**config.mk**
```make
export PLATFORM = ihp-sg13g2
export DESIGN_NAME = dmux4way16_stream
export DESIGN_NICKNAME = d
export VERILOG_FILES = /design/src/rtl/dmux4way16_stream.sv
export SDC_FILE = /design/constraint.sdc
export NUM_CORES = 1
export LEC_CHECK = 0
export BUFFER_PORTS_ARGS = -buffer_cell sg13g2_buf_2
export CAP_MARGIN = 20
export CORE_MARGIN = 20
export CORE_UTILIZATION = 35
export CTS_CLUSTER_DIAMETER = 150
export DETAILED_ROUTE_END_ITERATION = 10
export GPL_TIMING_DRIVEN = 0
export PLACE_DENSITY_LB_ADDON = 0.1
export SLEW_MARGIN = 20
export SYNTH_ARGS = -nofsm -noshare
export SYNTH_HDL_FRONTEND = slang
export SYNTH_SLANG_ARGS = --single-unit
```
**constraint.sdc**
```tcl
create_clock -name clk -period 1.2 [get_ports clk]
set_clock_uncertainty 0.15 [all_clocks]
set_input_delay 0.12 -clock clk [delete_from_list [all_inputs] [get_ports clk]]
set_output_delay 0.12 -clock clk [all_outputs]
set_load 0.005 [all_outputs]
```
**src/rtl/dmux4way16_stream.sv**
```systemverilog
// dmux4way16_stream: registered 4-way demultiplexer with valid/ready handshakes.
// One input word is steered by sel into one of four one-entry channel registers.
//
// Ports:
//   clk        in   1      rising-edge clock
//   rst_n      in   1      asynchronous active-low reset
//   in         in   WIDTH  input word
//   sel        in   2      destination channel: 0=a 1=b 2=c 3=d
//   in_valid   in   1      producer presents a word
//   in_ready   out  1      selected channel can take the word this cycle
//   a,b,c,d    out  WIDTH  channel data
//   out_valid  out  4      per-channel holding register full ([0]=a .. [3]=d)
//   out_ready  in   4      per-channel consumer takes its word this cycle
//
// Optional feature macro: DMUX4WAY16_ZERO_IDLE_EN
//   defined   : a channel's data output reads 0 while its out_valid is 0
//   undefined : a channel's data output holds its last word after draining

module dmux4way16_stream #(
   parameter int WIDTH = 16
) (
   input  logic             clk,
   input  logic             rst_n,
   input  logic [WIDTH-1:0] in,
   input  logic [1:0]       sel,
   input  logic             in_valid,
   output logic             in_ready,
   output logic [WIDTH-1:0] a,
   output logic [WIDTH-1:0] b,
   output logic [WIDTH-1:0] c,
   output logic [WIDTH-1:0] d,
   output logic [3:0]       out_valid,
   input  logic [3:0]       out_ready
);

   logic [WIDTH-1:0] data_q [4];
   logic [3:0]       valid_q;
   logic             in_xfer;

   // A full channel can still accept when its consumer drains it this
   // same edge; that keeps one word per cycle on a streaming channel.
   assign in_ready = !valid_q[sel] | out_ready[sel];
   assign in_xfer  = in_valid & in_ready;

   always_ff @(posedge clk or negedge rst_n) begin
      if (!rst_n) begin
         valid_q <= '0;
         for (int i = 0; i < 4; i++) begin
            data_q[i] <= '0;
         end
      end else begin
         for (int i = 0; i < 4; i++) begin
            if (in_xfer && (sel == 2'(i))) begin
               data_q[i]  <= in;
               valid_q[i] <= 1'b1;
            end else if (valid_q[i] && out_ready[i]) begin
               valid_q[i] <= 1'b0;
            end
         end
      end
   end

   assign out_valid = valid_q;

`ifdef DMUX4WAY16_ZERO_IDLE_EN
   // Gate on the output side so the register itself never needs clearing.
   assign a = valid_q[0] ? data_q[0] : '0;
   assign b = valid_q[1] ? data_q[1] : '0;
   assign c = valid_q[2] ? data_q[2] : '0;
   assign d = valid_q[3] ? data_q[3] : '0;
`else
   assign a = data_q[0];
   assign b = data_q[1];
   assign c = data_q[2];
   assign d = data_q[3];
`endif

endmodule
```
[Word level (Yosys, flattened, before mapping)]
Index checks and enable logic that the tools add are counted.
Operators by class
  add/subtract/negate cells: 0
  $mul: 0
  div/mod/pow operators: 0
  order comparisons: 1
  equality and inequality tests: 3
  shift operators: 0
  mux-type cells: 12
  bitwise operators: 2
  reductions and logical operators: 14
Operator list (number)
  1-bit two-way mux: 10
  1-bit logical AND: 8
  2-bit nonzero test: 4
  1-bit binary-select mux with 2-bit select: 2
  2-bit equality test (second input constant): 2
  2-bit by 3-bit less-than comparator with 1-bit output (second input constant): 1
  2-bit by 1-bit equality test with 1-bit output (second input constant): 1
  2-bit logical NOT: 1
  1-bit bitwise AND: 1
  1-bit logical NOT: 1
  1-bit OR: 1
Storage, ports and cells
  bits in registers: 68
  latch bits: 0
  RAM bits: 0
  memory bits (read-only): 0
  output and inout port bits: 69
  word-level logic and storage cells: 40
  memories: 0

[Depth between registers and ports, before layout]
Gate-level depths: netlist of the first run.
  word-level depth: 7
  depth in mapped cells: 5
  gate-level depth less buffers: 3

[Least setup slack after synthesis of the first run]
OpenSTA, ideal clock, no wires.
  path kind: register to register
  from: register valid_q[3] (netlist: out_valid[3])
  to: register data_q (netlist bit d[10])
  setup time: 122 ps
  arrival: 695 ps
  data required time: 928 ps
  slack: 233 ps
  cell stages (with the launch flop): 6
  clock period less this slack: 967 ps
  path through: dfrbpq_1 > nand2b_2 > and4_1 > buf_8 > buf_16 > mux2_1
Between the ends
  word-level cells in the longest chain between the ends: 6
Ends and longest elaborated chain
  from (decl): RTL line 37  | logic [3:0] valid_q;
  from (signal assigned): RTL line 47  | valid_q <= '0;
  from (signal, indexed assignment): RTL line 55  | valid_q[i] <= 1'b1;
  from (signal, indexed assignment): RTL line 57  | valid_q[i] <= 1'b0;
  1-bit binary-select mux with 2-bit select: RTL line 42  | assign in_ready = !valid_q[sel] | out_ready[sel];
  1-bit two-way mux (implied by the code): RTL line 42
  1-bit logical NOT: RTL line 42
  1-bit OR: RTL line 42
  1-bit bitwise AND: RTL line 43  | assign in_xfer = in_valid & in_ready;
  1-bit logical AND: RTL line 53  | if (in_xfer && (sel == 2'(i))) begin
  to (signal, indexed assignment): RTL line 54  | data_q[i] <= in;
  to (decl): RTL line 36  | logic [WIDTH-1:0] data_q [4];
No other way between the ends. The select of a mux whose other input is x is not followed.
A chain may end at the register's enable or synchronous reset.

[Final worst setup path of the first run]
  from: register valid_q[1] (netlist: out_valid[1])
  to: output in_ready
Between the ends
  word-level cells in the longest chain between the ends: 4
Ends and longest elaborated chain
  1-bit binary-select mux with 2-bit select: RTL line 42
  1-bit two-way mux (implied by the code): RTL line 42
  1-bit logical NOT: RTL line 42
  1-bit OR: RTL line 42
  to (decl): RTL line 27  | output logic in_ready,
No other way between the ends. The select of a mux whose other input is x is not followed.

==> results.toml, run 1 <==
[status]
status = "finished with violations"
violations = "fanout limit"

[setup_path]
crit_fanout = 3
cp_data_required_time_ps = 930
startpoint_type = "flop"
cp-end-kind = "output port"
arrival_ps = 900
path_class = "flop to output port"

[place]
place_congestion = 0.564
dp_hpwl_mm = 7.82
portBuffers = 93

[route]
drt-wirelength-per-cell_um = 33.7
drc = 0
wirelength_mm = 10.7
first_iter_violations = 60
dr_total_vias = 1777
routed_via_density = 5.61
ant_nets = 0
drt_first_pass_iters = 4

[floorplanning]
taps = 0
dieArea_sq_um = 25400
num_rows = 30
die_w_um = 159
core_sq_um = 13500
io_pins = 94
die-height_um = 159
start_util_pct = 36.9

[synth]
ys_seq_area_share_pct = 66.9
synth.net_count = 182
synth_seq_cells = 68
ys.flop_type = "dfrbpq_1"
syn_area_per_cell_sq_um = 31.7
synth_cell_types = 13
yosysMostFrequentCell = "dfrbpq_1"
synth_area_leaders = "dfrbpq_1 (67%), mux2_1 (23%), buf_16 (3.6%)"
netlist_area_sq_um = 4980
synth_top_area_cell = "dfrbpq_1"
yosys_warnings = 1
yosysTopAreaCellShare_pct = 66.9
syn_inst = 157
yosys-top-cells-count = "dfrbpq_1 (68), mux2_1 (64), buf_16 (4), buf_8 (4), o21ai_1 (4)"

[sta]
fanout_violations = 1
final_hold_viol_count = 0
slew_violations = 0
setup_viol = 0
fin_hold_ws_ps = 65.1
period_minus_slack_ps = 1170
fmax_mhz = 857
tightest_slew_ps = 239
slew-limit-headroom_pct = 90.5
rsz0062_at_grt = "true"
period_share_pct = 97.3

[layout]
post_route_cells_drive_above_1_share_pct = 40.1
num-nets-final = 332
diodes = 0
nFillCells = 745
area_growth_pct = 37.1
post-route-util_pct = 50.6

[cts]
clk_latency_ps = 330
cts-root-buf = "buf_4"
cts_htree_levels = 4
cts_setup_buffers = 0
clk_path_buf_depth = 2
clkTransAtPathRegs_ps = 30
clock_sinks = 68
cts-buffers-inserted = 17
cts_tree = "built"

[min_path]
min_path_type = "primary input to flop"

[global_route]
grt_max_degree = 17
grt_use_total_pct = 5.86
grt_pass1_wl_mm = 15.6
grt_overflow = 0
grt_pass1_vias = 2005
antenna_found_initial = 0

[power_and_ir_drop]
p_leak_nw = 476
p_per_area_nw_per_um2 = 923
peakVddDrop_mv = 14.3

[run]
max-cap-violations = 0
critical path, stage by stage (launching register included):
cell and delay, ps:
dfrbpq_1 190, nand2b_1 100, mux4_1 200, buf_2 90
final cells by class:
type / instances / area (sq um) / area share [%]
Sequential cell: 68 / 3330 / 48.8
Timing Repair Buffer: 131 / 1380 / 20.3
Inverter: 1 / 7.26 / 0.106
Clock buffer: 17 / 392 / 5.74
Multi-Input combinational cell: 80 / 1370 / 20.1
Clock inverter: 12 / 65.3 / 0.957
Buffer: 8 / 276 / 4.04
through the flow:
stage / cells / setup slack [ps] / area (sq um) / setup TNS [ps] / total power, mW
CTS: 317 / 10.7 / 6790 / 0 / 6.37
floorplan: 157 / 233 / 4980 / 0 / 4.08
global route: 317 / -24.0 / 6830 / -24.0 / 6.56
global placement: 250 / -207 / 5820 / -12310 / 4.60
finish: 317 / 32.8 / 6830 / 0 / 6.30
detailed placement: 265 / -236 / 5930 / -7540 / 4.61
routing by layer:
layer	vias to the layer above	GRT usage [%]	wire [um]
Metal2	850	14.5	5830
Metal3	2	9.53	4850
Metal1	925	-	-
Metal4	0	0	14
Metal5	-	0	0
what timing repair did:
item                                    4_1_cts  5_1_grt
hold buffers                                 23        0
resized for setup                             8        4
endpoints found under the setup margin       32       28
hold endpoints to repair                     68        0
report_power, final:
group	switching (mW)	internal (mW)	total [mW]
Clock	0.649	1.03	1.68
Sequential	0.148	3.61	3.76
Combinational	0.299	0.560	0.859
Total	1.10	5.20	6.30
final timing paths:
| path | from | depth (start not counted) | slack, ps | endpoint |
|---|---|---|---|---|
| worst max-delay path | out_valid[1] | 3 | 30 | in_ready |
| worst min-delay path | in_valid | 4 | 70 | d[4] |
| worst max register to register | out_valid[2] | 6 | 80 | c[13] |
| worst min register to register | a[0] | 1 | 170 | a[0] |
| max in group asynchronous | rst_n | 5 | 140 | c[11] |
| min in group asynchronous | rst_n | 3 | 100 | c[7] |
cell usage in the layout (no fill, tap or decap):
cell | Yosys | layout
buf_16 | 4 | 4
and3_1 | 2 | 2
mux2_1 | 64 | 64
nand2b_2 | 2 | 3
and4_1 | 2 | 2
mux4_1 | 1 | 1
inv_1 | 0 | 12
nor2b_2 | 1 | 1
dfrbpq_1 | 68 | 68
buf_2 | 0 | 93
inv_2 | 1 | 1
dlygate4sd3_1 | 0 | 23
buf_8 | 4 | 23
nand2_1 | 1 | 1
buf_1 | 0 | 11
buf_4 | 0 | 2
o21ai_1 | 4 | 4
nand2b_1 | 3 | 2
state kept, by name, summed over array words and instances (netlist names):
register   count
out_valid      4
a             16
b             16
d             16
c             16
logic make-up after synthesis:
group	Yosys count	share of synthesized area [%]
DFF	68	66.9
muxes	65	24.1
and+or+nand+nor	11	2.62
buffers and inverters	9	5.68
AOI/OAI and AO/OA	4	0.729
Note: power is estimated with default switching activity, not from simulation.
==> run 2: changes to the inputs <==
PLACE_DENSITY_LB_ADDON = default   (was 0.1)
==> run 2 against run 1 <==
The flow still finishes with violations (fanout limit). Sequential cell count unchanged. Non-clock buffer count up 2. Register-to-register slack about the same. Via count down 1.9%. Worst hold slack worse by 2.7 ps. Fmax up 0.27%. Routed wire length down 5.2%. Critical path depth unchanged. Critical endpoint unchanged. Highest routed layer unchanged.
==> results.toml, run 2 (same netlist as run 1, synthesis figures left out) <==
[setup_path]
cp-end-kind = "output port"
cp.depth = 3
arrival_ps = 890
startpoint_type = "flop"
critical_path.cell_chain = "nand2b_1, mux4_1, buf_2"
path_delay_family = "multiplexers"
slowest_delay_ps = 200
cp_data_required_time_ps = 930
path_buf_inv = 1
cpMaxStageDelayCell = "mux4_1"
path_class = "flop to output port"
r2r_cells = 6
crit_fanout = 3

[layout]
area_growth_pct = 37.3
most-common-layout-cells = "buf_2 (93), dfrbpq_1 (68), mux2_1 (64), buf_8 (23), dlygate4sd3_1 (23)"
diodes = 0
layout_commonest_cell = "buf_2"
nFillCells = 739
num-nets-final = 334
finish.instance_area_sq_um = 6840
post_route_cells_drive_above_1_share_pct = 39.5

[sta]
period_minus_slack_ps = 1160
rsz0062_at_grt = "true"
slew-limit-headroom_pct = 90.6
setup_viol = 0
tightest_slew_ps = 237
fmax_mhz = 859
final_hold_viol_count = 0
slew_violations = 0
fanout_violations = 1
period_share_pct = 97.0

[min_path]
min_path_type = "primary input to flop"
hold_depth = 4

[cts]
clk_path_buf_depth = 2
cts-buffers-inserted = 17
clock_sinks = 68
cts_tree = "built"
clk_latency_ps = 330
cts_htree_levels = 4
cts-root-buf = "buf_4"
clkTransAtPathRegs_ps = 30

[route]
wirelength_mm = 10.1
first_iter_violations = 62
routed_via_density = 5.46
ant_nets = 0
drt_first_pass_iters = 4
drt-wirelength-per-cell_um = 31.8
drc = 0
dr_total_vias = 1743

[power_and_ir_drop]
p_leak_nw = 476
p_per_area_nw_per_um2 = 920
peakVddDrop_mv = 5.99
total_power_mw = 6.29

[global_route]
grt_use_total_pct = 5.57
grt_pass1_vias = 2066
grt_overflow = 0
grt_pass1_wl_mm = 15.2
grt_max_degree = 17
antenna_found_initial = 0

[floorplanning]
num_rows = 30
core_sq_um = 13500
io_pins = 94
dieArea_sq_um = 25400
start_util_pct = 36.9
taps = 0
die-height_um = 159
die_w_um = 159

[status]
status = "finished with violations"
violations = "fanout limit"

[place]
dp_hpwl_mm = 7.68
portBuffers = 93
dpl_cell_area_sq_um = 5930
place_congestion = 0.552

[run]
max-cap-violations = 0
==> run 2: final timing paths <==
check                      slack (ps)    startpoint        to
setup reg to reg                   80  out_valid[0]      a[8]
hold / removal                     60      in_valid      c[4]
setup / recovery                   40  out_valid[1]  in_ready
hold reg to reg                   160         d[15]     d[15]
min in group asynchronous         170         rst_n      d[5]
max in group asynchronous         400         rst_n     a[14]
==> run 2: report_power, final <==
part,internal (mW),total (mW),switching [mW]
logic,0.560,0.852,0.292
clock network,1.03,1.68,0.642
registers,3.61,3.76,0.148
total,5.21,6.29,1.08
==> run 2: layer usage <==
layer   vias to the layer above  track usage, %  routed length (um)
Metal1                      931               -                   -
Metal2                      810            12.8                5180
Metal3                        2            9.80                4950
Metal4                        0               0                  10
Metal5                        -               0                   0
==> run 2: metrics by stage <==
| step | util (%) | setup WS [ps] | TNS [ps] | instances | hold WS, ps |
|---|---|---|---|---|---|
| 2_1_floorplan | - | 233 | 0 | 157 | 51.2 |
| 3_5_place_dp | 44.0 | -229 | -6250 | 265 | 155 |
| 3_3_place_gp | 43.1 | -157 | -9840 | 250 | 143 |
| 6_report | 50.6 | 36.0 | 0 | 319 | 62.4 |
| 4_1_cts | 50.5 | 1.49 | 0 | 318 | 50.1 |
| 5_1_grt | 50.6 | -40.3 | -40.3 | 319 | 42.8 |
==> run 2: final cells by class <==
cell class	count	area, sq um	share of cell area (%)
inverters	1	7.26	0.106
clock inverters	12	65.3	0.955
clock buffers	17	392	5.73
plain buffers	8	276	4.03
flip-flops and latches	68	3330	48.7
repair buffers	133	1400	20.5
multi-input cells	80	1370	20.0
==> run 2: worst reg2reg max path, stage delays in order, from the launching register on <==
cell and delay [ps]:
dfrbpq_1 180, nand2b_1 60, and3_1 140, buf_8 100, buf_16 80, buf_4 130
mux2_1 180
==> run 2: repair_timing <==
item,4_1_cts,5_1_grt
hold endpoints to repair,68,0
hold buffers,23,0
pin swaps,0,1
endpoints found under the setup margin,33,19
setup buffers,1,1
resized for setup,9,2
==> run 3: changes to the inputs <==
clock period = 1.3 ns   (was 1.2 ns; I/O delays follow)
==> run 3 against run 2 <==
The flow still finishes with violations (fanout limit). Critical endpoint is now d[11]. Die area unchanged. Critical path depth rose by 4. Total power down 7.8%. Clock power fell by 8%. Cell count fell by 0.31%. Register-to-register slack about the same. First-iteration DRC count down 3.2%. Highest routed layer unchanged. Routed wire length increased by 0.35%.
==> results.toml, run 3 (same netlist as run 1, synthesis figures left out) <==
[setup_path]
crit_fanout = 8
cp-end-kind = "flop"
startpoint_type = "primary input"
r2r_cells = 6
cpMaxStageDelayCell = "dlygate4sd3_1"
worst_path_most_repeated_cell = "buf_2"
critical_path.cell_chain = "dlygate4sd3_1, buf_2, and4_1, buf_8, buf_16, buf_2, mux2_1"
arrival_ps = 1300
cp_data_required_time_ps = 1360
reg2reg_to = "d[11]"
slowest_delay_ps = 340
path_class = "primary input to flop"
reg2reg_slack_ps = 70
r2r_start = "out_valid[3]"

[sta]
fanout_violations = 1
tightest_slew_ps = 236
slew_violations = 0
period_minus_slack_ps = 1240
fmax_mhz = 804
period_share_pct = 95.6
final_hold_viol_count = 0
fin_ws_ps = 56.8
setup_viol = 0
slew-limit-headroom_pct = 90.6
rsz0062_at_grt = "false"
setup_tns_ps = 0

[route]
wl_metal2_mm = 5.18
ant_nets = 0
routed_via_density = 5.49
dr_total_vias = 1745
drt_first_pass_iters = 4
dr_wl_metal3_mm = 4.92
wl_metal4_um = 67
drc = 0
wirelength_mm = 10.2
drt-wirelength-per-cell_um = 32.0
first_iter_violations = 60

[min_path]
hold_depth = 4
hold_path_end = "c[4]"
min_path_type = "primary input to flop"
hp-start = "in_valid"

[floorplanning]
num_rows = 30
io_pins = 94
die_w_um = 159
die-height_um = 159
dieArea_sq_um = 25400
core_sq_um = 13500
taps = 0
start_util_pct = 36.9

[global_route]
grt_pass1_vias = 2056
grt_overflow = 0
grt_use_total_pct = 5.59
grt_pass1_wl_mm = 15.2
antenna_found_initial = 0
grt_max_degree = 17

[place]
place_congestion = 0.552
dpl_cell_area_sq_um = 5930
dp_hpwl_mm = 7.68
portBuffers = 93
place_ws_ps = -139

[cts]
clk_latency_ps = 330
clock_sinks = 68
cts_htree_levels = 4
cts-root-buf = "buf_4"
clk_path_buf_depth = 2
cts-buffers-inserted = 17
cts_tree = "built"
clkTransAtPathRegs_ps = 30
cts_setup_buffers = 0

[power_and_ir_drop]
peakVddDrop_mv = 5.52
p_leak_nw = 477
p_per_area_nw_per_um2 = 853
total_power_mw = 5.80

[layout]
diodes = 0
layout_commonest_cell = "buf_2"
finish.instance_area_sq_um = 6800
num-nets-final = 333
area_growth_pct = 36.5
most-common-layout-cells = "buf_2 (95), dfrbpq_1 (68), mux2_1 (64), dlygate4sd3_1 (24), buf_8 (20)"
nFillCells = 744
post_route_cells_drive_above_1_share_pct = 39.6

[status]
violations = "fanout limit"
status = "finished with violations"

[run]
max-cap-violations = 0
run 3: power by group:
part	switching, mW	total, mW	internal, mW
combinational	0.267	0.781	0.514
clock	0.591	1.55	0.953
sequential	0.137	3.47	3.33
total	0.995	5.80	4.80
run 3: critical path, delay by kind of cell:
kind	cells	cell delay, ps
buffers and inverters	5	790
muxes	1	200
and+or+nand+nor	1	170
run 3: through the flow:
step / utilization (%) / instances / hold WS (ps)
floorplan: - / 157 / 61.2
global placement: 43.1 / 250 / 143
detailed placement: 44.0 / 265 / 155
CTS: 50.3 / 318 / 60.1
global route: 50.4 / 318 / 52.8
finish: 50.4 / 318 / 71.1
run 3: metal layers:
metal   part of all wire [%]  vias up  GRT usage (%)
Metal3                    48        7           9.73
Metal4                  0.66        0              0
Metal2                    51      815           13.0
Metal5                     0        -              0
Metal1                     -      923              -
run 3: layout make-up:
type / instances / area (sq um) / share of cell area, %
Buffer: 8 / 276 / 4.06
Clock buffer: 17 / 392 / 5.76
Multi-Input combinational cell: 80 / 1370 / 20.1
Clock inverter: 12 / 65.3 / 0.961
Sequential cell: 68 / 3330 / 49.0
Inverter: 1 / 7.26 / 0.107
Timing Repair Buffer: 132 / 1360 / 20.0
run 3: worst max path at each step:
stage            startpoint     to  slack (ps)  cells after the start
2_1_floorplan  out_valid[3]  d[10]         330                      5
3_3_place_gp          rst_n   c[3]         -70                      1
3_5_place_dp   out_ready[3]  d[11]        -140                      7
4_1_cts              sel[1]   b[8]          20                      8
5_1_grt        out_valid[3]  d[11]         0.5                      6
6_report             sel[1]  d[11]          60                      7
run 3: what timing repair did:
item	in CTS	in global routing
resized for setup	4	2
hold buffers	24	0
endpoints found under the setup margin	32	16
hold endpoints to repair	68	0
